<file path="src/rtl/systolic_skew_feeder_pkg.sv">
// Shared constants, FSM encoding and element indexing for the skew feeder.
package systolic_skew_feeder_pkg;

    localparam int unsigned N      = 3;
    localparam int unsigned DATA_W = 32;
    localparam int unsigned NELEM  = N * N;
    localparam int unsigned ADDR_W = 4;

    typedef enum logic [1:0] {
        StIdle,
        StFeed,
        StDrain,
        StDone
    } feed_state_e;

    // Row-major element index r*3+c.
    function automatic logic [ADDR_W-1:0] idx(input int r, input int c);
        return ADDR_W'(r * int'(N) + c);
    endfunction

endpackage

</file>
<file path="src/rtl/systolic_skew_feeder_if.sv">
// Write port, start/status and skewed stream bundle between controller and feeder.
interface systolic_skew_feeder_if;
    import systolic_skew_feeder_pkg::*;

    logic              wr_en;
    logic              wr_sel;
    logic [3:0]        wr_addr;
    logic [DATA_W-1:0] wr_data;
    logic              start;
    logic              busy;
    logic              feed_valid;
    logic [DATA_W-1:0] inp_west0;
    logic [DATA_W-1:0] inp_west3;
    logic [DATA_W-1:0] inp_west6;
    logic [DATA_W-1:0] inp_north0;
    logic [DATA_W-1:0] inp_north1;
    logic [DATA_W-1:0] inp_north2;
    logic              done;

    modport master (
        output wr_en, wr_sel, wr_addr, wr_data, start,
        input  busy, feed_valid, inp_west0, inp_west3, inp_west6,
               inp_north0, inp_north1, inp_north2, done
    );

    modport slave (
        input  wr_en, wr_sel, wr_addr, wr_data, start,
        output busy, feed_valid, inp_west0, inp_west3, inp_west6,
               inp_north0, inp_north1, inp_north2, done
    );

endinterface

</file>
<file path="src/rtl/systolic_skew_feeder_skew_mat_store.sv">
// 3x3 matrix register file: one write port, three combinational read ports.
module systolic_skew_feeder_skew_mat_store
    import systolic_skew_feeder_pkg::*;
(
    input  logic                         i_clk,
    input  logic                         i_we,
    input  logic [ADDR_W-1:0]            i_waddr,
    input  logic [DATA_W-1:0]            i_wdata,
    input  logic [N-1:0][ADDR_W-1:0]     i_raddr,
    output logic [N-1:0][DATA_W-1:0]     o_rdata
);

    // Storage is deliberately not reset; contents survive a reset so a feed can be replayed.
    logic [DATA_W-1:0] r_mem [NELEM];

    // Element write, out-of-range addresses dropped.
    always_ff @(posedge i_clk) begin
        if (i_we && (i_waddr < ADDR_W'(NELEM))) begin
            r_mem[i_waddr] <= i_wdata;
        end
    end

    // Three independent read ports.
    always_comb begin
        for (int p = 0; p < int'(N); p++) begin
            o_rdata[p] = '0;
            if (i_raddr[p] < ADDR_W'(NELEM)) begin
                o_rdata[p] = r_mem[i_raddr[p]];
            end
        end
    end

endmodule

</file>
<file path="src/rtl/systolic_skew_feeder.sv">
// Feeds a 3x3 systolic array with diagonally skewed A rows (west) and B columns (north).
module systolic_skew_feeder
    import systolic_skew_feeder_pkg::*;
#(
    parameter int unsigned DRAIN_CYC = 4
) (
    input  logic                   i_clk,
    input  logic                   i_rst,
    systolic_skew_feeder_if.slave  io_bus
);

    localparam int unsigned LastK  = 2 * N - 2;
    localparam int unsigned CntMax = (LastK > DRAIN_CYC - 1) ? LastK : DRAIN_CYC - 1;
    localparam int unsigned CntW   = $clog2(CntMax + 1);

    feed_state_e                r_state, w_state_d;
    logic [CntW-1:0]            r_cnt, w_cnt_d;
    logic                       w_load;
    logic                       w_wr_accept;
    logic [N-1:0]               w_a_ok, w_b_ok;
    logic [N-1:0][ADDR_W-1:0]   w_a_raddr, w_b_raddr;
    logic [N-1:0][DATA_W-1:0]   w_a_rdata, w_b_rdata;
    logic [N-1:0][DATA_W-1:0]   w_west_d, w_north_d;
    logic [N-1:0][DATA_W-1:0]   r_west, r_north;

    // A start in the same cycle as a write loses to the write.
    assign w_wr_accept = io_bus.wr_en && (r_state == StIdle)
                         && (io_bus.wr_addr <= ADDR_W'(NELEM - 1));

    systolic_skew_feeder_skew_mat_store u_store_a (
        .i_clk   (i_clk),
        .i_we    (w_wr_accept && !io_bus.wr_sel),
        .i_waddr (io_bus.wr_addr),
        .i_wdata (io_bus.wr_data),
        .i_raddr (w_a_raddr),
        .o_rdata (w_a_rdata)
    );

    systolic_skew_feeder_skew_mat_store u_store_b (
        .i_clk   (i_clk),
        .i_we    (w_wr_accept && io_bus.wr_sel),
        .i_waddr (io_bus.wr_addr),
        .i_wdata (io_bus.wr_data),
        .i_raddr (w_b_raddr),
        .o_rdata (w_b_rdata)
    );

    // Next state and step counter; w_load marks an edge that enters a feed step.
    always_comb begin
        w_state_d = r_state;
        w_cnt_d   = r_cnt;
        w_load    = 1'b0;
        unique case (r_state)
            StIdle: begin
                if (io_bus.start && !io_bus.wr_en) begin
                    w_state_d = StFeed;
                    w_cnt_d   = '0;
                    w_load    = 1'b1;
                end
            end
            StFeed: begin
                if (r_cnt == CntW'(LastK)) begin
                    w_state_d = StDrain;
                    w_cnt_d   = '0;
                end else begin
                    w_cnt_d = r_cnt + 1'b1;
                    w_load  = 1'b1;
                end
            end
            StDrain: begin
                if (r_cnt == CntW'(DRAIN_CYC - 1)) begin
                    w_state_d = StDone;
                    w_cnt_d   = '0;
                end else begin
                    w_cnt_d = r_cnt + 1'b1;
                end
            end
            StDone: w_state_d = StIdle;
            default: w_state_d = StIdle;
        endcase
    end

    // Skew addressing for the upcoming step: west_i = A[i][k-i], north_j = B[k-j][j].
    always_comb begin
        for (int i = 0; i < int'(N); i++) begin
            w_a_ok[i]    = 1'b0;
            w_b_ok[i]    = 1'b0;
            w_a_raddr[i] = '0;
            w_b_raddr[i] = '0;
            if ((int'(w_cnt_d) >= i) && (int'(w_cnt_d) < i + int'(N))) begin
                w_a_ok[i]    = 1'b1;
                w_b_ok[i]    = 1'b1;
                w_a_raddr[i] = idx(i, int'(w_cnt_d) - i);
                w_b_raddr[i] = idx(int'(w_cnt_d) - i, i);
            end
        end
    end

    // Stream data, zero outside feed steps and outside the diagonal band.
    always_comb begin
        for (int i = 0; i < int'(N); i++) begin
            w_west_d[i]  = (w_load && w_a_ok[i]) ? w_a_rdata[i] : '0;
            w_north_d[i] = (w_load && w_b_ok[i]) ? w_b_rdata[i] : '0;
        end
    end

    // State, counter and registered stream outputs.
    always_ff @(posedge i_clk or negedge i_rst) begin
        if (!i_rst) begin
            r_state <= StIdle;
            r_cnt   <= '0;
            r_west  <= '0;
            r_north <= '0;
        end else begin
            r_state <= w_state_d;
            r_cnt   <= w_cnt_d;
            r_west  <= w_west_d;
            r_north <= w_north_d;
        end
    end

    assign io_bus.busy       = (r_state == StFeed) || (r_state == StDrain);
    assign io_bus.feed_valid = (r_state == StFeed);
    assign io_bus.done       = (r_state == StDone);
    assign io_bus.inp_west0  = r_west[0];
    assign io_bus.inp_west3  = r_west[1];
    assign io_bus.inp_west6  = r_west[2];
    assign io_bus.inp_north0 = r_north[0];
    assign io_bus.inp_north1 = r_north[1];
    assign io_bus.inp_north2 = r_north[2];

endmodule

</file>
<file path="src/flat_wrapper.sv">
// flat-port wrapper written by rule: the top's interface ports become plain ports
module systolic_skew_feeder_flat import systolic_skew_feeder_pkg::*;
#(
    parameter int unsigned DRAIN_CYC = 4
)
  (i_clk, i_rst, io_bus_wr_en, io_bus_wr_sel, io_bus_wr_addr, io_bus_wr_data, io_bus_start, io_bus_busy, io_bus_feed_valid, io_bus_inp_west0, io_bus_inp_west3, io_bus_inp_west6, io_bus_inp_north0, io_bus_inp_north1, io_bus_inp_north2, io_bus_done);
  systolic_skew_feeder_if io_bus_i ();
  input  logic i_clk;
  input  logic i_rst;
  input wire logic [$bits(io_bus_i.wr_en)-1:0] io_bus_wr_en;
  input wire logic [$bits(io_bus_i.wr_sel)-1:0] io_bus_wr_sel;
  input wire logic [$bits(io_bus_i.wr_addr)-1:0] io_bus_wr_addr;
  input wire logic [$bits(io_bus_i.wr_data)-1:0] io_bus_wr_data;
  input wire logic [$bits(io_bus_i.start)-1:0] io_bus_start;
  output wire logic [$bits(io_bus_i.busy)-1:0] io_bus_busy;
  output wire logic [$bits(io_bus_i.feed_valid)-1:0] io_bus_feed_valid;
  output wire logic [$bits(io_bus_i.inp_west0)-1:0] io_bus_inp_west0;
  output wire logic [$bits(io_bus_i.inp_west3)-1:0] io_bus_inp_west3;
  output wire logic [$bits(io_bus_i.inp_west6)-1:0] io_bus_inp_west6;
  output wire logic [$bits(io_bus_i.inp_north0)-1:0] io_bus_inp_north0;
  output wire logic [$bits(io_bus_i.inp_north1)-1:0] io_bus_inp_north1;
  output wire logic [$bits(io_bus_i.inp_north2)-1:0] io_bus_inp_north2;
  output wire logic [$bits(io_bus_i.done)-1:0] io_bus_done;
  assign io_bus_i.wr_en = io_bus_wr_en;
  assign io_bus_i.wr_sel = io_bus_wr_sel;
  assign io_bus_i.wr_addr = io_bus_wr_addr;
  assign io_bus_i.wr_data = io_bus_wr_data;
  assign io_bus_i.start = io_bus_start;
  assign io_bus_busy = io_bus_i.busy;
  assign io_bus_feed_valid = io_bus_i.feed_valid;
  assign io_bus_inp_west0 = io_bus_i.inp_west0;
  assign io_bus_inp_west3 = io_bus_i.inp_west3;
  assign io_bus_inp_west6 = io_bus_i.inp_west6;
  assign io_bus_inp_north0 = io_bus_i.inp_north0;
  assign io_bus_inp_north1 = io_bus_i.inp_north1;
  assign io_bus_inp_north2 = io_bus_i.inp_north2;
  assign io_bus_done = io_bus_i.done;
  systolic_skew_feeder #(.DRAIN_CYC(DRAIN_CYC)) u_core (.i_clk(i_clk), .i_rst(i_rst), .io_bus(io_bus_i));
endmodule
</file>
<file path="config.mk">
export PLATFORM = asap7
export DESIGN_NAME = systolic_skew_feeder_flat
export DESIGN_NICKNAME = d
export VERILOG_FILES = /design/src/rtl/systolic_skew_feeder_pkg.sv /design/src/rtl/systolic_skew_feeder_if.sv /design/src/rtl/systolic_skew_feeder_skew_mat_store.sv /design/src/rtl/systolic_skew_feeder.sv /design/src/flat_wrapper.sv
export SDC_FILE = /design/constraint.sdc
export NUM_CORES = 1
export LEC_CHECK = 0
export ABC_AREA = 0
export BUFFER_PORTS_ARGS = -buffer_cell BUFx2_ASAP7_75t_R
export CORE_MARGIN = 1.5
export CORE_UTILIZATION = 60
export CORNER = TC
export CTS_CLUSTER_SIZE = 8
export DETAILED_ROUTE_END_ITERATION = 10
export PLACE_DENSITY = 0.78
export SLEW_MARGIN = 10
export SYNTH_ARGS = -nofsm -noshare
export SYNTH_HDL_FRONTEND = slang
export SYNTH_SLANG_ARGS = --single-unit
</file>
<file path="constraint.sdc">
# times in ps, capacitances in fF
create_clock -name i_clk -period 1030 [get_ports i_clk]
set_input_delay 0 -clock i_clk [delete_from_list [all_inputs] [get_ports i_clk]]
set_output_delay 0 -clock i_clk [all_outputs]
set_load 2 [all_outputs]
</file>
Word level (Yosys, flattened, before mapping)
Memories as Yosys holds them, arrays and structs flattened.
Cells that the tools add are included.
W data, S select, Z words.
{"block": "word_totals", "ff_bits": 197, "ram_bits": 576, "output_inout_bits": 195, "n_memories": 2}
{"block": "op_classes", "add_sub_neg": 7, "mul": 3, "magnitude_cmp": 13, "eq_ne": 8, "muxes": 36, "n_reduce_logical": 17}
{"memory": "u_core.u_store_a.r_mem", "depth": 9, "word_bits": 32, "rd": 3, "rd_ports_with_merged_regs": 0, "write_ports": 1, "line": "systolic_skew_feeder_skew_mat_store.sv:14", "rtl": "logic [DATA_W-1:0] r_mem [NELEM];"}
{"memory": "u_core.u_store_b.r_mem", "depth": 9, "word_bits": 32, "rd": 3, "rd_ports_with_merged_regs": 0, "write_ports": 1, "line": "systolic_skew_feeder_skew_mat_store.sv:14"}
{"op": "$mux W32", "n": 12}
{"op": "$lt A4 B4 Y1 const B", "n": 7}
{"op": "$mux W4", "n": 5}
{"op": "$logic_and A1 B1 Y1", "n": 12}
{"op": "$mux W3", "n": 4}
{"op": "$mux W1", "n": 9}
{"op": "$pmux W3 S3", "n": 1}
{"op": "$mul A4 B3 Y4 const B", "n": 2}
{"op": "$pmux W2 S4", "n": 1}
{"op": "$lt A3 B3 Y1 const B", "n": 2}
{"op": "$mux W2", "n": 3}
{"op": "$add A3 B4 Y4 const A", "n": 1}
{"op": "$add A4 B2 Y4 const B", "n": 1}
{"op": "$add A4 B3 Y4 const B", "n": 1}
{"op": "$add A4 B4 Y4 const A", "n": 1}
{"op": "$eq A2 B2 Y1 const B", "n": 2}
{"op": "$le A4 B4 Y1 const B", "n": 1}
{"op": "$mul A3 B2 Y4 const B", "n": 1}
{"op": "$ne A2 B1 Y1 const B", "n": 2}
{"op": "$sub A3 B1 Y4 const B", "n": 1}
{"op": "$sub A3 B2 Y4 const B", "n": 1}
{"op": "$add A3 B1 Y3 const B", "n": 1}
{"op": "$eq A3 B2 Y1 const B", "n": 1}
{"op": "$eq A3 B3 Y1 const B", "n": 1}
{"op": "10 further kinds", "n": 11}

Depth between registers and ports, before layout
Gate-level depths: netlist of run 1.
{"block": "logic_depth", "word_depth": 11, "ltp_mapped": 12}

By module
A second synthesis of run 1 with hierarchy kept.
{"block": "unflattened", "cells_unflattened": 5361, "area_unflattened_um2": 656.304}
{"module": "systolic_skew_feeder_skew_mat_store at u_core.u_store_b", "instances": 1, "cells_each": 2348, "area_per_inst_um2": 274.017, "seq_area_each_um2": 83.981}
{"module": "systolic_skew_feeder_skew_mat_store at u_core.u_store_a", "instances": 1, "cells_each": 2345, "area_per_inst_um2": 273.317, "seq_area_each_um2": 83.981}
{"module": "systolic_skew_feeder", "instances": 1, "cells_each": 668, "area_per_inst_um2": 108.971, "seq_area_each_um2": 74.679}

Worst setup path before layout of run 1
No wires, ideal clock.
{"block": "synth_path", "path_type": "register to register", "startpoint": "register u_core.r_cnt[0]", "endpoint": "register u_core.r_north, in the netlist u_core.io_bus.inp_north0[23]", "setup_time_ps": 19.6, "t_arrival_ps": 329.2, "required_ps": 1010.4, "slack_ps": 681.2, "path_stages_with_launch": 10, "synth_period_minus_slack_ps": 348.8, "cell_sequence": "DFFASRHQNx1 AND2x2 NAND2x1 AO32x1 BUFx6f AND4x1 BUFx6f OA21x2 BUFx6f OA211x2"}
{"item": "start, declared", "line": "systolic_skew_feeder.sv:17", "rtl": "logic [CntW-1:0] r_cnt, w_cnt_d;"}
{"item": "start signal, assigned", "line": "systolic_skew_feeder.sv:116", "rtl": "r_cnt <= w_cnt_d;"}
{"item": "end signal, assigned", "line": "systolic_skew_feeder.sv:118", "rtl": "r_north <= w_north_d;"}
{"item": "end, declared", "line": "systolic_skew_feeder.sv:24", "rtl": "logic [N-1:0][DATA_W-1:0] r_west, r_north;"}

==> flow_metrics.env, run 1 <==
export IMPL_ys_seq_elements=773
export IMPL_yosysWarnings=1
export IMPL_synth_xor_area_share_pct=0.0683
export IMPL_r2r_cells=7
export IMPL_overflow=0
export IMPL_drtPass1Iterations=4
export IMPL_grt_first_pass_wirelength_mm=16.5
export IMPL_arrival_ps=662
export IMPL_io_pins=236
export IMPL_reg2reg_to="u_core.io_bus.inp_west3[26]$_DFF_PN0_"
export IMPL_instances_no_fill=4098
export IMPL_fmax_mhz=1750
export IMPL_maxCapViolations=0
export IMPL_fin_worst_skew_ps=13.2
export IMPL_synth_cells=3290
export IMPL_synth_compound_area_share_pct=23.2
export IMPL_rsz0062_at_grt="no"
export IMPL_power_leakage_nw=425
export IMPL_yosys_area_top_type="DFFHQNx1"
export IMPL_wl_per_cell_um=2.65
export IMPL_hold_viol_final=0
export IMPL_worstPathMaxFanout=62
export IMPL_power_density_nw_per_um2=9320
export IMPL_hold_path_depth=5
export IMPL_core_area_um2=776
export IMPL_synth_most_common_cell="DFFHQNx1"
export IMPL_dpl_instance_area_um2=483
export IMPL_min_to="u_core.u_store_b.r_mem[2][9]$_DFFE_PP_"
export IMPL_cts_tree="built"
export IMPL_grtUsageTotal_pct=13.4
export IMPL_synth_area_top_cells="DFFHQNx1, DFFASRHQNx1, AO21x1, NOR2x1, BUFx2"
export IMPL_place_inst=3718
export IMPL_place_ws_ps=494
export IMPL_finalSetupViolCount=0
export IMPL_synth_commonest_cells="DFFHQNx1, AO21x1, NOR2x1"
export IMPL_yosys_area_share_simple_pct=18.0
export IMPL_period_needed_ps=571
export IMPL_design_area_um2=538
export IMPL_place_congestion=0.597
export IMPL_synth_comb_area_leader="compound AO/OA/AOI/OAI gates"
export IMPL_crit_path_start_kind="flop"
export IMPL_critPathTopFamily="simple AND/OR/NAND/NOR gates"
export IMPL_worstHoldPathType="in2reg"
export IMPL_vias=31900
export IMPL_drtIter0Drc=765
export IMPL_die_y_um=31.0
export IMPL_synth_top_flop_cell="DFFHQNx1"
export IMPL_required_ps=1121
export IMPL_clockBufferDepth=3
export IMPL_cts_buffers=106
export IMPL_start_util_pct=60.4
export IMPL_area_growth_pct=14.6
export IMPL_syn_cell_area_um2=469
export IMPL_nets=3796
export IMPL_cp_num_cells=7
export IMPL_async_flop_share_pct=25.5
export IMPL_layout_drive_gt1_share_pct=26.8
export IMPL_critical_path_class="reg2reg"
export IMPL_critical_path_max_stage_delay_ps=99
export IMPL_worstMarginPinSlew_ps=316
export IMPL_synth_avg_cell_area_um2=0.143
export IMPL_crit_buf_inv=2
export IMPL_tns_ps=0
export IMPL_r2r_slack_ps=459
export IMPL_drt_total_wl_mm=10.9
export IMPL_clkTransAtPathRegs_ps=11
export IMPL_min_period_over_period_pct=55.4
export IMPL_drt_vias_per_instance=7.79
export IMPL_htree_num_levels=3
export IMPL_io_buffer_count=235
export IMPL_hpwl_mm=6.52
export IMPL_r2r_start="u_core.r_cnt[2]$_DFF_PN0_"
export IMPL_cp_slowest_cell="NAND2x1"
export IMPL_grt_pass1_vias=29400
export IMPL_layout_setup_ws_ps=459
export IMPL_grt_max_degree=81
export IMPL_cts_sinks=773
export IMPL_drcViolationCount=0
export IMPL_endpoint_kind="flop"
export IMPL_relSlewSlack_pct=1.30
export IMPL_detail_route_antenna_nets=0
export IMPL_antenna_cells=0
export IMPL_hold_slack_ps=10.0
export IMPL_ys_seq_area_share_pct=51.7
export IMPL_die_area_um2=959
export IMPL_min_from="io_bus_wr_data[9]"
export IMPL_ys_types=35
export IMPL_dieWidth_um=31.0
export IMPL_ir_drop_uv=4420
export IMPL_status="complete, no violations"
export IMPL_rows=103
export IMPL_clk_latency_ps=109
export IMPL_final_max_slew_viol_count=0
export IMPL_path_cells="INVx1, OR3x1, AO21x1, NAND2x1, BUFx3, AO221x1, NOR2x1"
export IMPL_cts_root_buf="BUFx8"
export IMPL_synthAdderAreaFrac_pct=0
export IMPL_synth_top_area_share_pct=35.8
export IMPL_cts_setup_buffers=0
[stage by stage]
step           total power, W  utilization, %
2_1_floorplan         0.00350               -
3_5_place_dp          0.00380            62.3
4_1_cts               0.00500            69.2
6_report              0.00501            69.2
5_1_grt               0.00515            69.2
3_3_place_gp          0.00377            62.3
[power breakdown]
part	internal, W	leakage [nW]	total [W]	switching [W]
Sequential	0.00156	160	0.00184	0.000276
Clock	0.000775	59.9	0.00117	0.000393
Combinational	0.000991	205	0.00201	0.00102
[area by class of cell]
cell class	instances	area (um2)
Timing Repair Buffer	460	34.4
Tie cell	197	8.62
Sequential cell	773	243
Fill cell	3665	239
Clock inverter	1	0.379
Clock buffer	192	40.1
Multi-Input combinational cell	1981	194
Tap cell	258	7.52
Inverter	236	10.4
[logic make-up after synthesis]
logic type,after synthesis
AO/OA/AOI/OAI,1023
XOR/XNOR,2
buffers and inverters,535
flip-flops,773
other,1
AND/OR/NAND/NOR,956
[routing by layer]
metal  wire (um)  vias to the layer above  GRT usage (%)  share of wire (%)
M1             -                    11600              -                  -
M2          3760                    17600           31.4                 35
M3          5300                     2432           27.4                 49
M4          1550                      321           3.83                 14
M5           262                        0           2.57                2.4
M6             0                        0              0                  0
M7             0                        -              0                  0
[worst reg2reg max path, stage by stage (launching register included)]
cell and delay (ps):
DFFASRHQNx1 91, INVx1 38, OR3x1 36, AO21x1 43, NAND2x1 99, BUFx3 86, AO221x1 150, NOR2x1 13
[sequential cells by signal (all words and copies together) (netlist names)]
register / flops
u_core.io_bus.inp_west6: 32
u_core.u_store_a.r_mem: 288
u_core.u_store_b.r_mem: 288
u_core.io_bus.inp_north0: 32
u_core.r_state: 2
u_core.io_bus.inp_north2: 32
u_core.io_bus.inp_west0: 32
u_core.io_bus.inp_west3: 32
u_core.r_cnt: 3
u_core.io_bus.inp_north1: 32
[cell usage in the layout, fill, tap and decap left out, types with 52 or more instances in the layout]
cell type | synthesis | layout
OA211x2 | 73 | 73
INVx1 | 235 | 234
TIEHIx1 | 1 | 197
AND2x2 | 85 | 85
DFFASRHQNx1 | 197 | 197
AO21x1 | 557 | 556
NOR2x1 | 549 | 549
AND3x1 | 74 | 74
DFFHQNx1 | 576 | 576
NAND2x1 | 169 | 169
OAI22x1 | 59 | 59
BUFx16f | 0 | 101
OA21x2 | 145 | 145
AOI211x1 | 60 | 60
AO221x1 | 52 | 52
BUFx2 | 280 | 501
[worst max path at each step]
| stage | from | end |
|---|---|---|
| 3_3_place_gp | u_core.r_state[1]$_DFFE_PN0P_ | u_core.io_bus.inp_west0[5]$_DFF_PN0_ |
| 5_1_grt | u_core.r_state[0]$_DFFE_PN0P_ | u_core.io_bus.inp_west0[7]$_DFF_PN0_ |
| 4_1_cts | u_core.r_state[0]$_DFFE_PN0P_ | u_core.io_bus.inp_west0[7]$_DFF_PN0_ |
| 3_5_place_dp | u_core.r_state[0]$_DFFE_PN0P_ | u_core.io_bus.inp_west0[7]$_DFF_PN0_ |
| 2_1_floorplan | u_core.r_cnt[0]$_DFF_PN0_ | u_core.io_bus.inp_north0[23]$_DFF_PN0_ |
| 6_report | u_core.r_cnt[2]$_DFF_PN0_ | u_core.io_bus.inp_west3[26]$_DFF_PN0_ |
[timing repair]
action / 4_1_cts / 5_1_grt
hold buffers: 187 / 0
setup endpoints to repair: 0 / 0
endpoints found under the hold margin: 731 / 0
Power figures use the tool's default switching activity.
==> inputs of run 2 (changes only) <==
==> constraint.sdc (replaced) <==
# times in ps, capacitances in fF
create_clock -name i_clk -period 555 [get_ports i_clk]
set_input_delay 0 -clock i_clk [delete_from_list [all_inputs] [get_ports i_clk]]
set_output_delay 0 -clock i_clk [all_outputs]
set_load 2 [all_outputs]
==> flow_metrics.env, run 2 (synthesis results as in run 1) <==
export IMPL_required_ps=627
export IMPL_startpoint="u_core.r_state[0]$_DFFE_PN0P_"
export IMPL_status="complete, no violations"
export IMPL_finalSetupViolCount=0
export IMPL_io_buffer_count=235
export IMPL_antenna_cells=0
export IMPL_ir_drop_uv=7530
export IMPL_hold_viol_final=0
export IMPL_nets=3810
export IMPL_place_congestion=0.602
export IMPL_grt_max_degree=83
export IMPL_final_cell_mix="DFFHQNx1, AO21x1, NOR2x1, BUFx2, INVx1"
export IMPL_overflow=0
export IMPL_worstMarginPinSlew_ps=242
export IMPL_relSlewSlack_pct=24.3
export IMPL_drtIter0Drc=665
export IMPL_r2r_slack_ps=55
export IMPL_reg_largest_list="u_core.u_store_a.r_mem x288, u_core.u_store_b.r_mem x288"
export IMPL_power_density_nw_per_um2=17100
export IMPL_start_util_pct=60.4
export IMPL_hpwl_mm=6.71
export IMPL_dpl_instance_area_um2=486
export IMPL_final_max_slew_viol_count=0
export IMPL_cts_root_buf="BUFx8"
export IMPL_drtPass1Iterations=4
export IMPL_maxCapViolations=0
export IMPL_io_pins=236
export IMPL_place_ws_ps=83.1
export IMPL_final_common_cell="DFFHQNx1"
export IMPL_tns_ps=0
export IMPL_rsz0062_at_grt="no"
export IMPL_power_leakage_nw=429
export IMPL_endpoint="u_core.io_bus.inp_north2[31]$_DFF_PN0_"
export IMPL_wl_m4_mm=1.35
export IMPL_clk_latency_ps=106
export IMPL_fmax_mhz=2000
export IMPL_drcViolationCount=0
export IMPL_clockBufferDepth=3
export IMPL_ff_latch_area_um2=243
export IMPL_worstHoldPathType="in2reg"
export IMPL_critical_path_class="reg2reg"
export IMPL_min_period_over_period_pct=90.1
export IMPL_place_inst=3733
export IMPL_multiInputGateArea_um2=194
export IMPL_fillers=3647
export IMPL_cts_buffers=106
export IMPL_design_area_um2=539
export IMPL_drt_m2_wl_mm=3.70
export IMPL_instances_no_fill=4104
export IMPL_clkTransAtPathRegs_ps=11
export IMPL_grtUsageTotal_pct=12.7
export IMPL_wl_per_cell_um=2.51
export IMPL_crit_path_start_kind="flop"
export IMPL_rows=103
export IMPL_cts_tree="built"
export IMPL_hold_slack_ps=5.45
export IMPL_area_growth_pct=14.8
export IMPL_grt_first_pass_wirelength_mm=15.8
export IMPL_period_needed_ps=500
export IMPL_drt_vias_per_instance=7.56
export IMPL_htree_num_levels=3
export IMPL_dieWidth_um=31.0
export IMPL_layout_drive_gt1_share_pct=27.0
export IMPL_die_y_um=31.0
export IMPL_wl_m3_mm=5.00
export IMPL_detail_route_antenna_nets=0
export IMPL_vias=31000
export IMPL_grt_pass1_vias=28800
export IMPL_die_area_um2=959
export IMPL_reg2reg_to="u_core.io_bus.inp_north2[31]$_DFF_PN0_"
export IMPL_arrival_ps=572
export IMPL_r2r_start="u_core.r_state[0]$_DFFE_PN0P_"
export IMPL_layout_setup_ws_ps=54.8
export IMPL_r2r_cells=8
export IMPL_worstPathMaxFanout=29
export IMPL_endpoint_kind="flop"
export IMPL_fin_worst_skew_ps=11.7
export IMPL_drt_total_wl_mm=10.3
export IMPL_cts_sinks=773
export IMPL_core_area_um2=776
[run 2: layout make-up]
cell class / count / share of cell area (%)
clock inverter: 3 / 0.0812
tap: 258 / 1.40
sequential: 773 / 45.0
multi-input combinational: 1981 / 35.9
clock buffer: 182 / 7.17
timing repair buffer: 474 / 6.85
inverter: 236 / 1.92
tie: 197 / 1.60
[run 2: worst min path at each step]
| stage | startpoint | cells past startpoint | to | slack (ps) |
|---|---|---|---|---|
| CTS | io_bus_wr_addr[3] | 7 | u_core.u_store_b.r_mem[0][31]$_DFFE_PP_ | 1 |
| global placement | i_rst | 1 | u_core.io_bus.inp_west3[25]$_DFF_PN0_ | 9 |
| global route | io_bus_start | 5 | u_core.r_state[0]$_DFFE_PN0P_ | 2 |
| floorplan | i_rst | 0 | u_core.io_bus.inp_north0[0]$_DFF_PN0_ | -21 |
| detailed placement | i_rst | 1 | u_core.io_bus.inp_west3[25]$_DFF_PN0_ | 10 |
| finish | io_bus_wr_data[9] | 5 | u_core.u_store_b.r_mem[5][9]$_DFFE_PP_ | 5 |
[run 2: per-stage QoR]
stage / utilization [%] / total power [W]
finish: 69.4 / 0.00921
global route: 69.4 / 0.00949
CTS: 69.4 / 0.00920
detailed placement: 62.6 / 0.00704
global placement: 62.6 / 0.00698
floorplan: - / 0.00649
[run 2: power by group]
part           internal, W  switching, W
sequential         0.00290      0.000511
combinational      0.00184       0.00184
clock              0.00139      0.000722
total              0.00613       0.00307
[run 2: layer usage]
metal / vias to the layer above / global-route usage (%)
M4: 295 / 3.54
M3: 2095 / 25.8
M2: 17000 / 30.2
M5: 2 / 2.31
M7: - / 0
M6: 0 / 0
M1: 11600 / -
[run 2: timing repair]
action                    in CTS  in global routing
hold buffers                 186                  0
setup buffers                  0                  0
hold endpoints to repair     776                  0
[run 2: worst max-delay path: stages (launching register included)]
cell and delay, ps:
DFFASRHQNx1 86, NAND2x1 40, AO21x2 38, AO22x2 75
INVx2 78, BUFx6f 47, AND2x2 36, AO21x1 25
OAI22x1 16
